--- src/rtl/tx_ds_arbiter.sv ---
// -----------------------------------------------------------------------------
// tx_ds_arbiter
//
// Chooses the next 9-bit link character for the DS encoder. Requesters are
// served in priority order: time-code, FCT (space available), data, NULL.
// A time-code goes out as ESC followed by {0,time}. A NULL goes out as ESC
// followed by FCT. The second character of each pair always follows its ESC,
// and no other request is served in between.
//
// The block also keeps the transmit credit. Each data character sent uses one
// credit. Each FCT received from the far end adds CREDIT_PER_FCT credits. An
// add that would go above CREDIT_MAX is dropped and creditError_o pulses.
//
// Ports
//   txClk            transmit clock; all logic runs on the rising edge
//   txReset_n        asynchronous, active-low reset
//   ready_i          encoder can take a character this cycle
//   reqTimecode_i    time-code request (level); timecode_i is sampled with ESC
//   reqSpaceAvail_i  FCT request (level)
//   reqData_i        data request (level); the character is on dat_i
//   reqIdle_i        NULL request (level)
//   fctRcvd_i        one-cycle pulse: an FCT arrived from the far end
//   ack*_o           one-cycle pulse: the matching request was consumed
//   valid_o, dat_o   one-cycle pulse with a new character; dat_o holds between
//   credit_o         current transmit credit
//   creditError_o    one-cycle pulse: a credit add was dropped (overflow)
// -----------------------------------------------------------------------------
module tx_ds_arbiter #(
  parameter int unsigned CREDIT_W       = 6,
  parameter int unsigned CREDIT_PER_FCT = 8,
  parameter int unsigned CREDIT_MAX     = 56
) (
  input  logic                txClk,
  input  logic                txReset_n,
  input  logic                ready_i,
  input  logic                reqTimecode_i,
  input  logic [7:0]          timecode_i,
  input  logic                reqSpaceAvail_i,
  input  logic                reqData_i,
  input  logic [8:0]          dat_i,
  input  logic                reqIdle_i,
  input  logic                fctRcvd_i,
  output logic                ackTimecode_o,
  output logic                ackSpaceAvail_o,
  output logic                ackData_o,
  output logic                ackIdle_o,
  output logic                valid_o,
  output logic [8:0]          dat_o,
  output logic [CREDIT_W-1:0] credit_o,
  output logic                creditError_o
);

  localparam logic [8:0] CHAR_FCT = 9'h100;
  localparam logic [8:0] CHAR_ESC = 9'h103;

  // Credit arithmetic uses one extra bit so an overflow can be seen before
  // the result is truncated.
  localparam logic [CREDIT_W:0] CREDIT_ADD = (CREDIT_W+1)'(CREDIT_PER_FCT);
  localparam logic [CREDIT_W:0] CREDIT_LIM = (CREDIT_W+1)'(CREDIT_MAX);

  typedef enum logic [1:0] {
    IDLE  = 2'd0,
    TC2   = 2'd1,   // time-code second half is pending
    NULL2 = 2'd2    // FCT half of a NULL is pending
  } arbState_t;

  arbState_t           state, stateNext;
  logic [7:0]          tcLatched, tcLatchedNext;
  logic                validNext;
  logic [8:0]          datNext;
  logic                ackTimecodeNext, ackSpaceAvailNext, ackDataNext, ackIdleNext;
  logic [CREDIT_W-1:0] creditNext;
  logic                creditErrorNext;

  logic                issue;
  logic                datOk;
  logic                creditDec;
  logic [CREDIT_W:0]   creditSum;

  // A character may go out only when the encoder is ready and no character
  // went out last cycle. This gives at least one gap between characters.
  assign issue = ready_i && !valid_o;

  // N-chars are always legal. Of the control codes, only EOP (01) and EEP (10)
  // may come from the data path. FCT/ESC codes there are dropped.
  assign datOk = !dat_i[8] || (dat_i[1:0] == 2'b01) || (dat_i[1:0] == 2'b10);

  always_comb begin
    stateNext         = state;
    tcLatchedNext     = tcLatched;
    validNext         = 1'b0;
    datNext           = dat_o;
    ackTimecodeNext   = 1'b0;
    ackSpaceAvailNext = 1'b0;
    ackDataNext       = 1'b0;
    ackIdleNext       = 1'b0;
    creditDec         = 1'b0;

    if (issue) begin
      unique case (state)
        IDLE: begin
          if (reqTimecode_i) begin
            validNext       = 1'b1;
            datNext         = CHAR_ESC;
            ackTimecodeNext = 1'b1;
            tcLatchedNext   = timecode_i;
            stateNext       = TC2;
          end else if (reqSpaceAvail_i) begin
            validNext         = 1'b1;
            datNext           = CHAR_FCT;
            ackSpaceAvailNext = 1'b1;
          end else if (reqData_i && datOk && (credit_o != '0)) begin
            validNext   = 1'b1;
            datNext     = dat_i;
            ackDataNext = 1'b1;
            creditDec   = 1'b1;
          end else if (reqData_i && !datOk) begin
            // Drop the illegal character. It is not an issue, so nothing is
            // sent this cycle.
            ackDataNext = 1'b1;
          end else if (reqIdle_i) begin
            validNext   = 1'b1;
            datNext     = CHAR_ESC;
            ackIdleNext = 1'b1;
            stateNext   = NULL2;
          end
        end
        TC2: begin
          validNext = 1'b1;
          datNext   = {1'b0, tcLatched};
          stateNext = IDLE;
        end
        NULL2: begin
          validNext = 1'b1;
          datNext   = CHAR_FCT;
          stateNext = IDLE;
        end
        default: stateNext = IDLE;
      endcase
    end
  end

  // A decrement and an FCT increment in the same cycle are netted. On
  // overflow the increment is dropped, but the decrement still applies
  // because that data character was really sent.
  always_comb begin
    creditSum       = {1'b0, credit_o} - {{CREDIT_W{1'b0}}, creditDec}
                      + (fctRcvd_i ? CREDIT_ADD : '0);
    creditErrorNext = 1'b0;
    creditNext      = creditSum[CREDIT_W-1:0];
    if (creditSum > CREDIT_LIM) begin
      creditErrorNext = 1'b1;
      creditNext      = credit_o - {{(CREDIT_W-1){1'b0}}, creditDec};
    end
  end

  always_ff @(posedge txClk or negedge txReset_n) begin
    if (!txReset_n) begin
      state           <= IDLE;
      tcLatched       <= '0;
      valid_o         <= 1'b0;
      dat_o           <= '0;
      ackTimecode_o   <= 1'b0;
      ackSpaceAvail_o <= 1'b0;
      ackData_o       <= 1'b0;
      ackIdle_o       <= 1'b0;
      credit_o        <= '0;
      creditError_o   <= 1'b0;
    end else begin
      state           <= stateNext;
      tcLatched       <= tcLatchedNext;
      valid_o         <= validNext;
      dat_o           <= datNext;
      ackTimecode_o   <= ackTimecodeNext;
      ackSpaceAvail_o <= ackSpaceAvailNext;
      ackData_o       <= ackDataNext;
      ackIdle_o       <= ackIdleNext;
      credit_o        <= creditNext;
      creditError_o   <= creditErrorNext;
    end
  end

endmodule
--- config.mk ---
export PLATFORM = ihp-sg13g2
export DESIGN_NAME = tx_ds_arbiter
export DESIGN_NICKNAME = d
export VERILOG_FILES = /design/src/rtl/tx_ds_arbiter.sv
export SDC_FILE = /design/constraint.sdc
export NUM_CORES = 1
export LEC_CHECK = 0
export BUFFER_PORTS_ARGS = -buffer_cell sg13g2_buf_1
export CAP_MARGIN = 10
export CORE_UTILIZATION = 45
export CTS_CLUSTER_DIAMETER = 50
export DETAILED_ROUTE_END_ITERATION = 8
export MAX_ROUTING_LAYER = Metal4
export PLACE_DENSITY = 0.7
export SKIP_CTS_REPAIR_TIMING = 1
export SYNTH_ARGS = -nofsm -noshare
export SYNTH_HDL_FRONTEND = slang
export SYNTH_SLANG_ARGS = --single-unit
--- constraint.sdc ---
create_clock -name txClk -period 2.75 [get_ports txClk]
set_input_delay 0.55 -clock txClk [delete_from_list [all_inputs] [get_ports txClk]]
set_output_delay 0.55 -clock txClk [all_outputs]
set_load 0.005 [all_outputs]
--- ihp-sg13g2_excerpts/config.mk ---
# Some lines of ihp-sg13g2/config.mk
# The design's config.mk overrides what is set with ?=.
export DONT_USE_CELLS += \
sg13g2_lgcp_1 \
sg13g2_sighold \
sg13g2_slgcp_1 \
sg13g2_dfrbp_2
export IO_PLACER_V ?= Metal2
export IO_PLACER_H ?= Metal3
export MIN_ROUTING_LAYER    ?= Metal2
export MAX_ROUTING_LAYER    ?= Metal5
--- ihp-sg13g2_excerpts/tech.lef ---
# Some lines of ihp-sg13g2/lef/sg13g2_tech.lef
LAYER Metal2
  TYPE ROUTING ;
  DIRECTION VERTICAL ;
  PITCH 0.48 ;
  WIDTH 0.20 ;
END Metal2
LAYER Metal3
  TYPE ROUTING ;
  DIRECTION HORIZONTAL ;
  PITCH 0.42 ;
  WIDTH 0.20 ;
END Metal3
LAYER Metal4
  TYPE ROUTING ;
  DIRECTION VERTICAL ;
  PITCH 0.48 ;
  WIDTH 0.20 ;
END Metal4
LAYER Metal5
  TYPE ROUTING ;
  DIRECTION HORIZONTAL ;
  PITCH 0.42 ;
  WIDTH 0.20 ;
END Metal5
# Some lines of ihp-sg13g2/lef/sg13g2_stdcell.lef
SITE CoreSite
  CLASS CORE ;
  SIZE 0.48 BY 3.78 ;
END CoreSite
--- ihp-sg13g2_excerpts/setRC.tcl ---
# Some lines of ihp-sg13g2/setRC.tcl
# Resistance in kohm and capacitance in pF, per um of wire. Final timing uses extracted values instead.
set_layer_rc -layer Metal2 -resistance 2.53519E-03 -capacitance 1.69121E-04
set_layer_rc -layer Metal3 -resistance 1.54329E-03 -capacitance 1.82832E-04
set_layer_rc -layer Metal4 -resistance 6.31424E-04 -capacitance 1.66454E-04
set_layer_rc -layer Metal5 -resistance 6.84051E-04 -capacitance 8.57431E-05
set_wire_rc -signal -resistance 2.07259E-03 -capacitance 1.73072E-04
set_wire_rc -clock -resistance 2.48603E-03 -capacitance 1.44812E-04
--- ihp-sg13g2_excerpts/cells.lib ---
/* An excerpt, not the whole library; the values are those that the flow read. Cells: for some kinds
   of gate, the type with the most total area after synthesis. Some cells of the worst setup path
   after synthesis are included. Some of that path's arcs have their delay table, in full. Other
   cells, attributes and tables are omitted. */
/* ihp-sg13g2/lib/sg13g2_stdcell_typ_1p20V_25C.lib */
library (sg13g2_stdcell_typ_1p20V_25C) {
  delay_model : table_lookup;
  capacitive_load_unit (1,pf);
  leakage_power_unit : "1pW";
  time_unit : "1ns";
  voltage_unit : "1V";
  nom_temperature : 25;
  nom_voltage : 1.2;
  operating_conditions (sg13g2_stdcell_typ_1p20V_25C) {
    process : 1;
    temperature : 25;
    voltage : 1.2;
  }
  lu_table_template (TIMING_DELAY_7x7ds1) {
    variable_1 : input_net_transition;
    variable_2 : total_output_net_capacitance;
  }
  cell (sg13g2_a21o_1) {
    area : 12.7008;
    cell_leakage_power : 158.296;
    pin (X) {
      direction : "output";
      function : "((A1*A2)+B1)";
    }
    pin (A1) {
      direction : "input";
      capacitance : 0.00271758;
    }
    pin (A2) {
      direction : "input";
      capacitance : 0.00280734;
    }
    pin (B1) {
      direction : "input";
      capacitance : 0.00263163;
    }
  }
  cell (sg13g2_and2_1) {
    area : 9.072;
    cell_leakage_power : 137.61;
    pin (X) {
      direction : "output";
      function : "(A*B)";
    }
    pin (A) {
      direction : "input";
      capacitance : 0.00254256;
    }
    pin (B) {
      direction : "input";
      capacitance : 0.00253612;
    }
  }
  cell (sg13g2_and3_1) {
    area : 12.7008;
    pin (X) {
      direction : "output";
      function : "(A*B*C)";
      timing () {
        related_pin : "B";
        timing_sense : positive_unate;
        timing_type : combinational;
        cell_rise (TIMING_DELAY_7x7ds1) {
          index_1 ("0.0186, 0.0966, 0.174, 0.3294, 0.6408, 1.263, 2.5074");
          index_2 ("0.001, 0.0234, 0.039, 0.0648, 0.108, 0.18, 0.3");
          values ( \
            "0.0991048, 0.174572, 0.218677, 0.290269, 0.409874, 0.608918, 0.940411", \
            "0.129781, 0.205969, 0.250111, 0.321909, 0.441341, 0.640349, 0.971786", \
            "0.152556, 0.230409, 0.27465, 0.346648, 0.466386, 0.665333, 0.997062", \
            "0.186527, 0.267492, 0.311633, 0.383739, 0.503387, 0.701837, 1.03332", \
            "0.234867, 0.322889, 0.367178, 0.438386, 0.558913, 0.758174, 1.09012", \
            "0.300565, 0.402416, 0.448567, 0.520572, 0.640538, 0.838875, 1.17102", \
            "0.391261, 0.51569, 0.567002, 0.641074, 0.761564, 0.960369, 1.2917" \
          );
        }
      }
    }
    pin (A) {
      direction : "input";
      capacitance : 0.00253572;
    }
    pin (B) {
      direction : "input";
      capacitance : 0.00251441;
    }
    pin (C) {
      direction : "input";
      capacitance : 0.00252248;
    }
  }
  cell (sg13g2_buf_8) {
    area : 23.5872;
    pin (X) {
      direction : "output";
      function : "A";
      timing () {
        related_pin : "A";
        timing_sense : positive_unate;
        timing_type : combinational;
        cell_rise (TIMING_DELAY_7x7ds1) {
          index_1 ("0.0186, 0.0966, 0.174, 0.3294, 0.6408, 1.263, 2.5074");
          index_2 ("0.001, 0.1872, 0.312, 0.5184, 0.864, 1.44, 2.4");
          values ( \
            "0.0558704, 0.128711, 0.172578, 0.244419, 0.365035, 0.565099, 0.898737", \
            "0.0936785, 0.167695, 0.211413, 0.283443, 0.403843, 0.604508, 0.938082", \
            "0.118276, 0.194256, 0.23788, 0.309986, 0.430223, 0.630608, 0.964049", \
            "0.153844, 0.234287, 0.277558, 0.348997, 0.468887, 0.668695, 1.00243", \
            "0.202884, 0.292883, 0.335451, 0.406911, 0.526009, 0.725633, 1.05896", \
            "0.269509, 0.377137, 0.419155, 0.489546, 0.608051, 0.806617, 1.13888", \
            "0.359444, 0.487487, 0.536873, 0.606497, 0.725066, 0.923544, 1.25452" \
          );
        }
      }
    }
    pin (A) {
      direction : "input";
      capacitance : 0.00856578;
    }
  }
  cell (sg13g2_dfrbpq_1) {
    area : 48.9888;
    cell_leakage_power : 510.516;
    pin (Q) {
      direction : "output";
      function : "IQ";
    }
    pin (CLK) {
      direction : "input";
      capacitance : 0.00276968;
    }
    pin (D) {
      direction : "input";
      capacitance : 0.00141962;
    }
    pin (RESET_B) {
      direction : "input";
      capacitance : 0.00508666;
    }
    ff (IQ,IQN) {
      clear : "RESET_B'";
      clocked_on : "CLK";
      next_state : "D";
    }
  }
  cell (sg13g2_mux2_1) {
    area : 18.144;
    cell_leakage_power : 246.339;
    pin (X) {
      direction : "output";
      function : "(!S*A0)+(S*A1)";
    }
    pin (A0) {
      direction : "input";
      capacitance : 0.00278055;
    }
    pin (A1) {
      direction : "input";
      capacitance : 0.00288461;
    }
    pin (S) {
      direction : "input";
      capacitance : 0.00505031;
    }
  }
  cell (sg13g2_nor4_2) {
    area : 21.7728;
    pin (Y) {
      direction : "output";
      function : "!(A+B+C+D)";
      timing () {
        related_pin : "A";
        timing_sense : negative_unate;
        timing_type : combinational;
        cell_rise (TIMING_DELAY_7x7ds1) {
          index_1 ("0.0186, 0.0966, 0.174, 0.3294, 0.6408, 1.263, 2.5074");
          index_2 ("0.001, 0.0468, 0.078, 0.1296, 0.216, 0.36, 0.6");
          values ( \
            "0.111204, 0.386114, 0.570494, 0.875226, 1.38517, 2.23498, 3.65122", \
            "0.13666, 0.41212, 0.597162, 0.9026, 1.41326, 2.26325, 3.67965", \
            "0.153314, 0.431654, 0.616906, 0.92241, 1.43355, 2.28362, 3.69974", \
            "0.175937, 0.465974, 0.651832, 0.95763, 1.47227, 2.31937, 3.73643", \
            "0.202236, 0.523651, 0.715443, 1.02435, 1.53574, 2.3867, 3.80406", \
            "0.226634, 0.61119, 0.819002, 1.14323, 1.66535, 2.51877, 3.93516", \
            "0.251214, 0.738489, 0.981652, 1.3404, 1.89618, 2.77534, 4.20275" \
          );
        }
      }
    }
    pin (A) {
      direction : "input";
      capacitance : 0.00575888;
    }
    pin (B) {
      direction : "input";
      capacitance : 0.00571716;
    }
    pin (C) {
      direction : "input";
      capacitance : 0.00567206;
    }
    pin (D) {
      direction : "input";
      capacitance : 0.00553397;
    }
  }
  cell (sg13g2_o21ai_1) {
    area : 9.072;
    cell_leakage_power : 126.64;
    pin (Y) {
      direction : "output";
      function : "!((A1+A2)*B1)";
    }
    pin (A1) {
      direction : "input";
      capacitance : 0.00337155;
    }
    pin (A2) {
      direction : "input";
      capacitance : 0.0033406;
    }
    pin (B1) {
      direction : "input";
      capacitance : 0.00320963;
    }
  }
}
## Use of the excerpt's cells after synthesis

Instances and area:

| library cell | number | area of all instances (µm²) |
|---|---|---|
| dfrbpq_1 | 31 | 1518.7 |
| mux2_1 | 20 | 362.9 |
| a21o_1 | 11 | 139.7 |
| and2_1 | 10 | 90.7 |
| o21ai_1 | 6 | 54.4 |
| and3_1 | 2 | 25.4 |
| buf_8 | 1 | 23.6 |
| nor4_2 | 1 | 21.8 |
| types not in the excerpt (21) | 69 | 640.4 |
| total | 151 | 2877.6 |

## Slew, load and delay along the worst setup path after synthesis

Ideal clock, no wire load.

- Path kind: input to register
- Arrival at the input port: 0.5500 ns

Arc by arc:

| library cell | pins | edge in and out | input slew (ns) | output load (pF) | cell delay (ns) | output arrival (ns) |
|---|---|---|---|---|---|---|
| nor4_2 | A to Y | fall to rise | 0.0000 | 0.0080 | 0.1468 | 0.6968 |
| and3_1 | B to X | rise to rise | 0.1308 | 0.0087 | 0.1663 | 0.8632 |
| buf_8 | A to X | rise to rise | 0.0554 | 0.0213 | 0.0817 | 0.9449 |
| and3_1 | C to X | rise to rise | 0.0258 | 0.0139 | 0.1491 | 1.0940 |
| mux2_1 | S to X | rise to fall | 0.0761 | 0.0028 | 0.1685 | 1.2625 |
| a21oi_1 | B1 to Y | fall to rise | 0.0350 | 0.0014 | 0.0524 | 1.3149 |

- Arrival: 1.3149 ns
- Required time: 2.6272 ns
- Path slack: 1.3123 ns

==> impl_metrics.env <==
export IMPL_chipWidth_um=115
export IMPL_initial_core_util_pct=47.8
export IMPL_multi_input_area_um2=1250
export IMPL_r2r_end="dat_o[6]"
export IMPL_p_leak_nw=183
export IMPL_vias_per_cell=5.95
export IMPL_reg2reg_from="credit_o[3]"
export IMPL_instances_no_fill=210
export IMPL_grt_max_degree=9
export IMPL_cts_sinks=31
export IMPL_mostFrequentLayoutCell="buf_1"
export IMPL_yosysSeqAreaShare_pct=52.8
export IMPL_period_needed_ns=1.54
export IMPL_power_density_nw_per_um2=394
export IMPL_dr_pass1_iters=4
export IMPL_crit_chain="buf_1, inv_1, nor4_1, buf_1, mux2_1"
export IMPL_antenna_diode_count=0
export IMPL_post_place_ws_ns=0.937
export IMPL_clockRootBuffer="buf_4"
export IMPL_port_buffers=45
export IMPL_io_pins=46
export IMPL_most_common_layout_cells="54 x buf_1, 31 x dfrbpq_1, 20 x mux2_1"
export IMPL_top_usage_layer="Metal2"
export IMPL_critical_path_class="input pin to flop"
export IMPL_fin_nets=236
export IMPL_synth_area_top_cells="dfrbpq_1 53%, mux2_1 13%, a21o_1 4.9%, a21oi_1 3.5%, and2_1 3.2%"
export IMPL_nWellTaps=0
export IMPL_worstPathArrival_ns=1.64
export IMPL_crit_start="reqTimecode_i"
export IMPL_synth_cell_types=29
export IMPL_end_kind="flop"
export IMPL_slew_violations=0
export IMPL_synth_fp_nets=176
export IMPL_reg2regPathDepth=7
export IMPL_grt_total_usage_pct=7.81
export IMPL_cts_max_level=3
export IMPL_grt_pass1_vias=1284
export IMPL_crit_end="tcLatched[0]"
export IMPL_ys_seq_elements=31
export IMPL_yosysTopAreaCellShare_pct=52.8
export IMPL_rrSetupSlack_ns=1.39
export IMPL_fill_cells=336
export IMPL_cp_slowest_stage_delay_ns=0.44
export IMPL_grt_pass1_wl_mm=7.84
export IMPL_cp_num_buf_inv=3
export IMPL_hold_viol=0
export IMPL_hpwl_mm=4.10
export IMPL_cp_required_ns=2.85
export IMPL_netlist_top_cell_by_area="dfrbpq_1"
export IMPL_seq_area_um2=1520
export IMPL_slew_headroom_pct=79.9
export IMPL_ys_warn_count=1
export IMPL_min_from="dat_o[8]"
export IMPL_grt_overflow=0
export IMPL_setup_viol_count_final=0
export IMPL_clock_fmax_mhz=651
export IMPL_cts_buffer_depth=2
export IMPL_min_path_type="flop to flop"
export IMPL_drc_errors=0
export IMPL_coreArea_um2=6020
export IMPL_clk_pin_slew_worst_paths_ns=0.04
export IMPL_antenna_left=0
export IMPL_rows=20
export IMPL_wl_per_cell_um=24.0
export IMPL_place_congestion=0.586
export IMPL_syn_inst=151
export IMPL_synthToLayoutAreaGrowth_pct=16.4
export IMPL_routed_wirelength_mm=5.04
export IMPL_drtIter0Drc=71
export IMPL_use_metal3_pct=8.89
export IMPL_die_height_um=115
export IMPL_grt_use_metal4_pct=0
export IMPL_path_delay_family="buffers and inverters"
export IMPL_path_depth=5
export IMPL_vias=1250
export IMPL_antenna_found_initial=0
export IMPL_tightestPinTransition_ns=0.504
export IMPL_timing_final_crit_share_pct=55.9
export IMPL_cts_made_buffers=9
export IMPL_startpoint_type="input pin"
export IMPL_skew_ns=0.00607
export IMPL_worst_path_most_repeated_cell="buf_1"
export IMPL_irDropWorstVdd_mv=2.05
export IMPL_status="completed"
export IMPL_drv_fanout=0
export IMPL_metal2_usage_pct=14.2
export IMPL_cts_tree="built"
export IMPL_tns_ns=0
export IMPL_fin_ws_ns=1.21
export IMPL_critPathMaxFanout=7
export IMPL_syn_cell_area_um2=2880
export IMPL_synth_avg_cell_area_um2=19.1
export IMPL_final_layout_size_suffix_gt1_share_pct=6.19
export IMPL_critical_path_slowest_cell="nor4_1"
export IMPL_die_area_um2=13200
export IMPL_place_inst=200
export IMPL_maxCapViolations=0
export IMPL_rsz0062_at_grt="false"
export IMPL_clk_latency_ns=0.22
## per-layer routing
layer	vias up	part of all wire [%]	wire length [um]
Metal1	674	-	-
Metal2	550	51	2570
Metal3	26	46	2330
Metal4	0	2.8	143
Metal5	-	0	0
## layout make-up
type / count / area share (%)
Clock inverter: 1 / 0.163
Sequential cell: 31 / 45.3
Multi-Input combinational cell: 107 / 37.4
Timing Repair Buffer: 54 / 11.7
Inverter: 8 / 1.46
Clock buffer: 9 / 3.90
## worst min-delay path by stage
stage | depth (start not counted) | end
final | 2 | dat_o[8]
after detailed placement | 2 | dat_o[8]
after global routing | 1 | credit_o[2]
after CTS | 2 | dat_o[8]
after floorplan | 2 | dat_o[8]
after global placement | 2 | dat_o[8]
## cell usage after synthesis
master	number
a21o_1	11
a21o_2	1
a21oi_1	11
a22oi_1	1
and2_1	10
and3_1	2
and4_1	1
buf_1	2
buf_2	2
buf_8	1
dfrbpq_1	31
inv_1	7
inv_4	1
mux2_1	20
nand2_1	5
nand2b_1	4
nand3_1	3
nand3b_1	1
nand4_1	3
nor2_1	6
nor2b_1	4
nor3_1	5
nor3_2	1
nor4_1	3
nor4_2	1
o21ai_1	6
or2_1	3
xnor2_1	3
xor2_1	2
## registers in the layout, summed over array words and instances, names as in the netlist
signal and count:
ackData_o 1, ackIdle_o 1, ackSpaceAvail_o 1, ackTimecode_o 1, creditError_o 1, credit_o 6, dat_o 9, state 2
tcLatched 8, valid_o 1
## power by group
group	total (mW)	internal [mW]	switching, mW
clock	0.221	0.120	0.100
combinational	0.259	0.147	0.112
sequential	0.839	0.782	0.0573
## stage by stage
stage / total power [mW] / utilization (%) / area (um2) / hold WS (ns)
floorplan: 1.01 / - / 2880 / 0.276
global placement: 1.10 / 53.3 / 3210 / 0.282
detailed placement: 1.11 / 53.3 / 3210 / 0.289
CTS: 1.34 / 55.6 / 3350 / 0.301
global route: 1.39 / 55.6 / 3350 / 0.328
finish: 1.32 / 55.6 / 3350 / 0.296
## kinds of logic after synthesis
logic type	after synthesis	share of synthesized area (%)
compound gates	30	11.1
xor+xnor	5	2.52
buf+inv	13	3.66
flops	31	52.8
mux	20	12.6
simple gates	52	17.3
## worst reg2reg max path: cells and delay by family, from the launching register on
kind | cells | stage delay (ns)
buffers and inverters | 2 | 0.21
flip-flops | 1 | 0.24
AND/OR/NAND/NOR | 1 | 0.22
AO/OA/AOI/OAI | 3 | 0.40
multiplexers | 1 | 0.18
(Power assumes the default switching activity.)
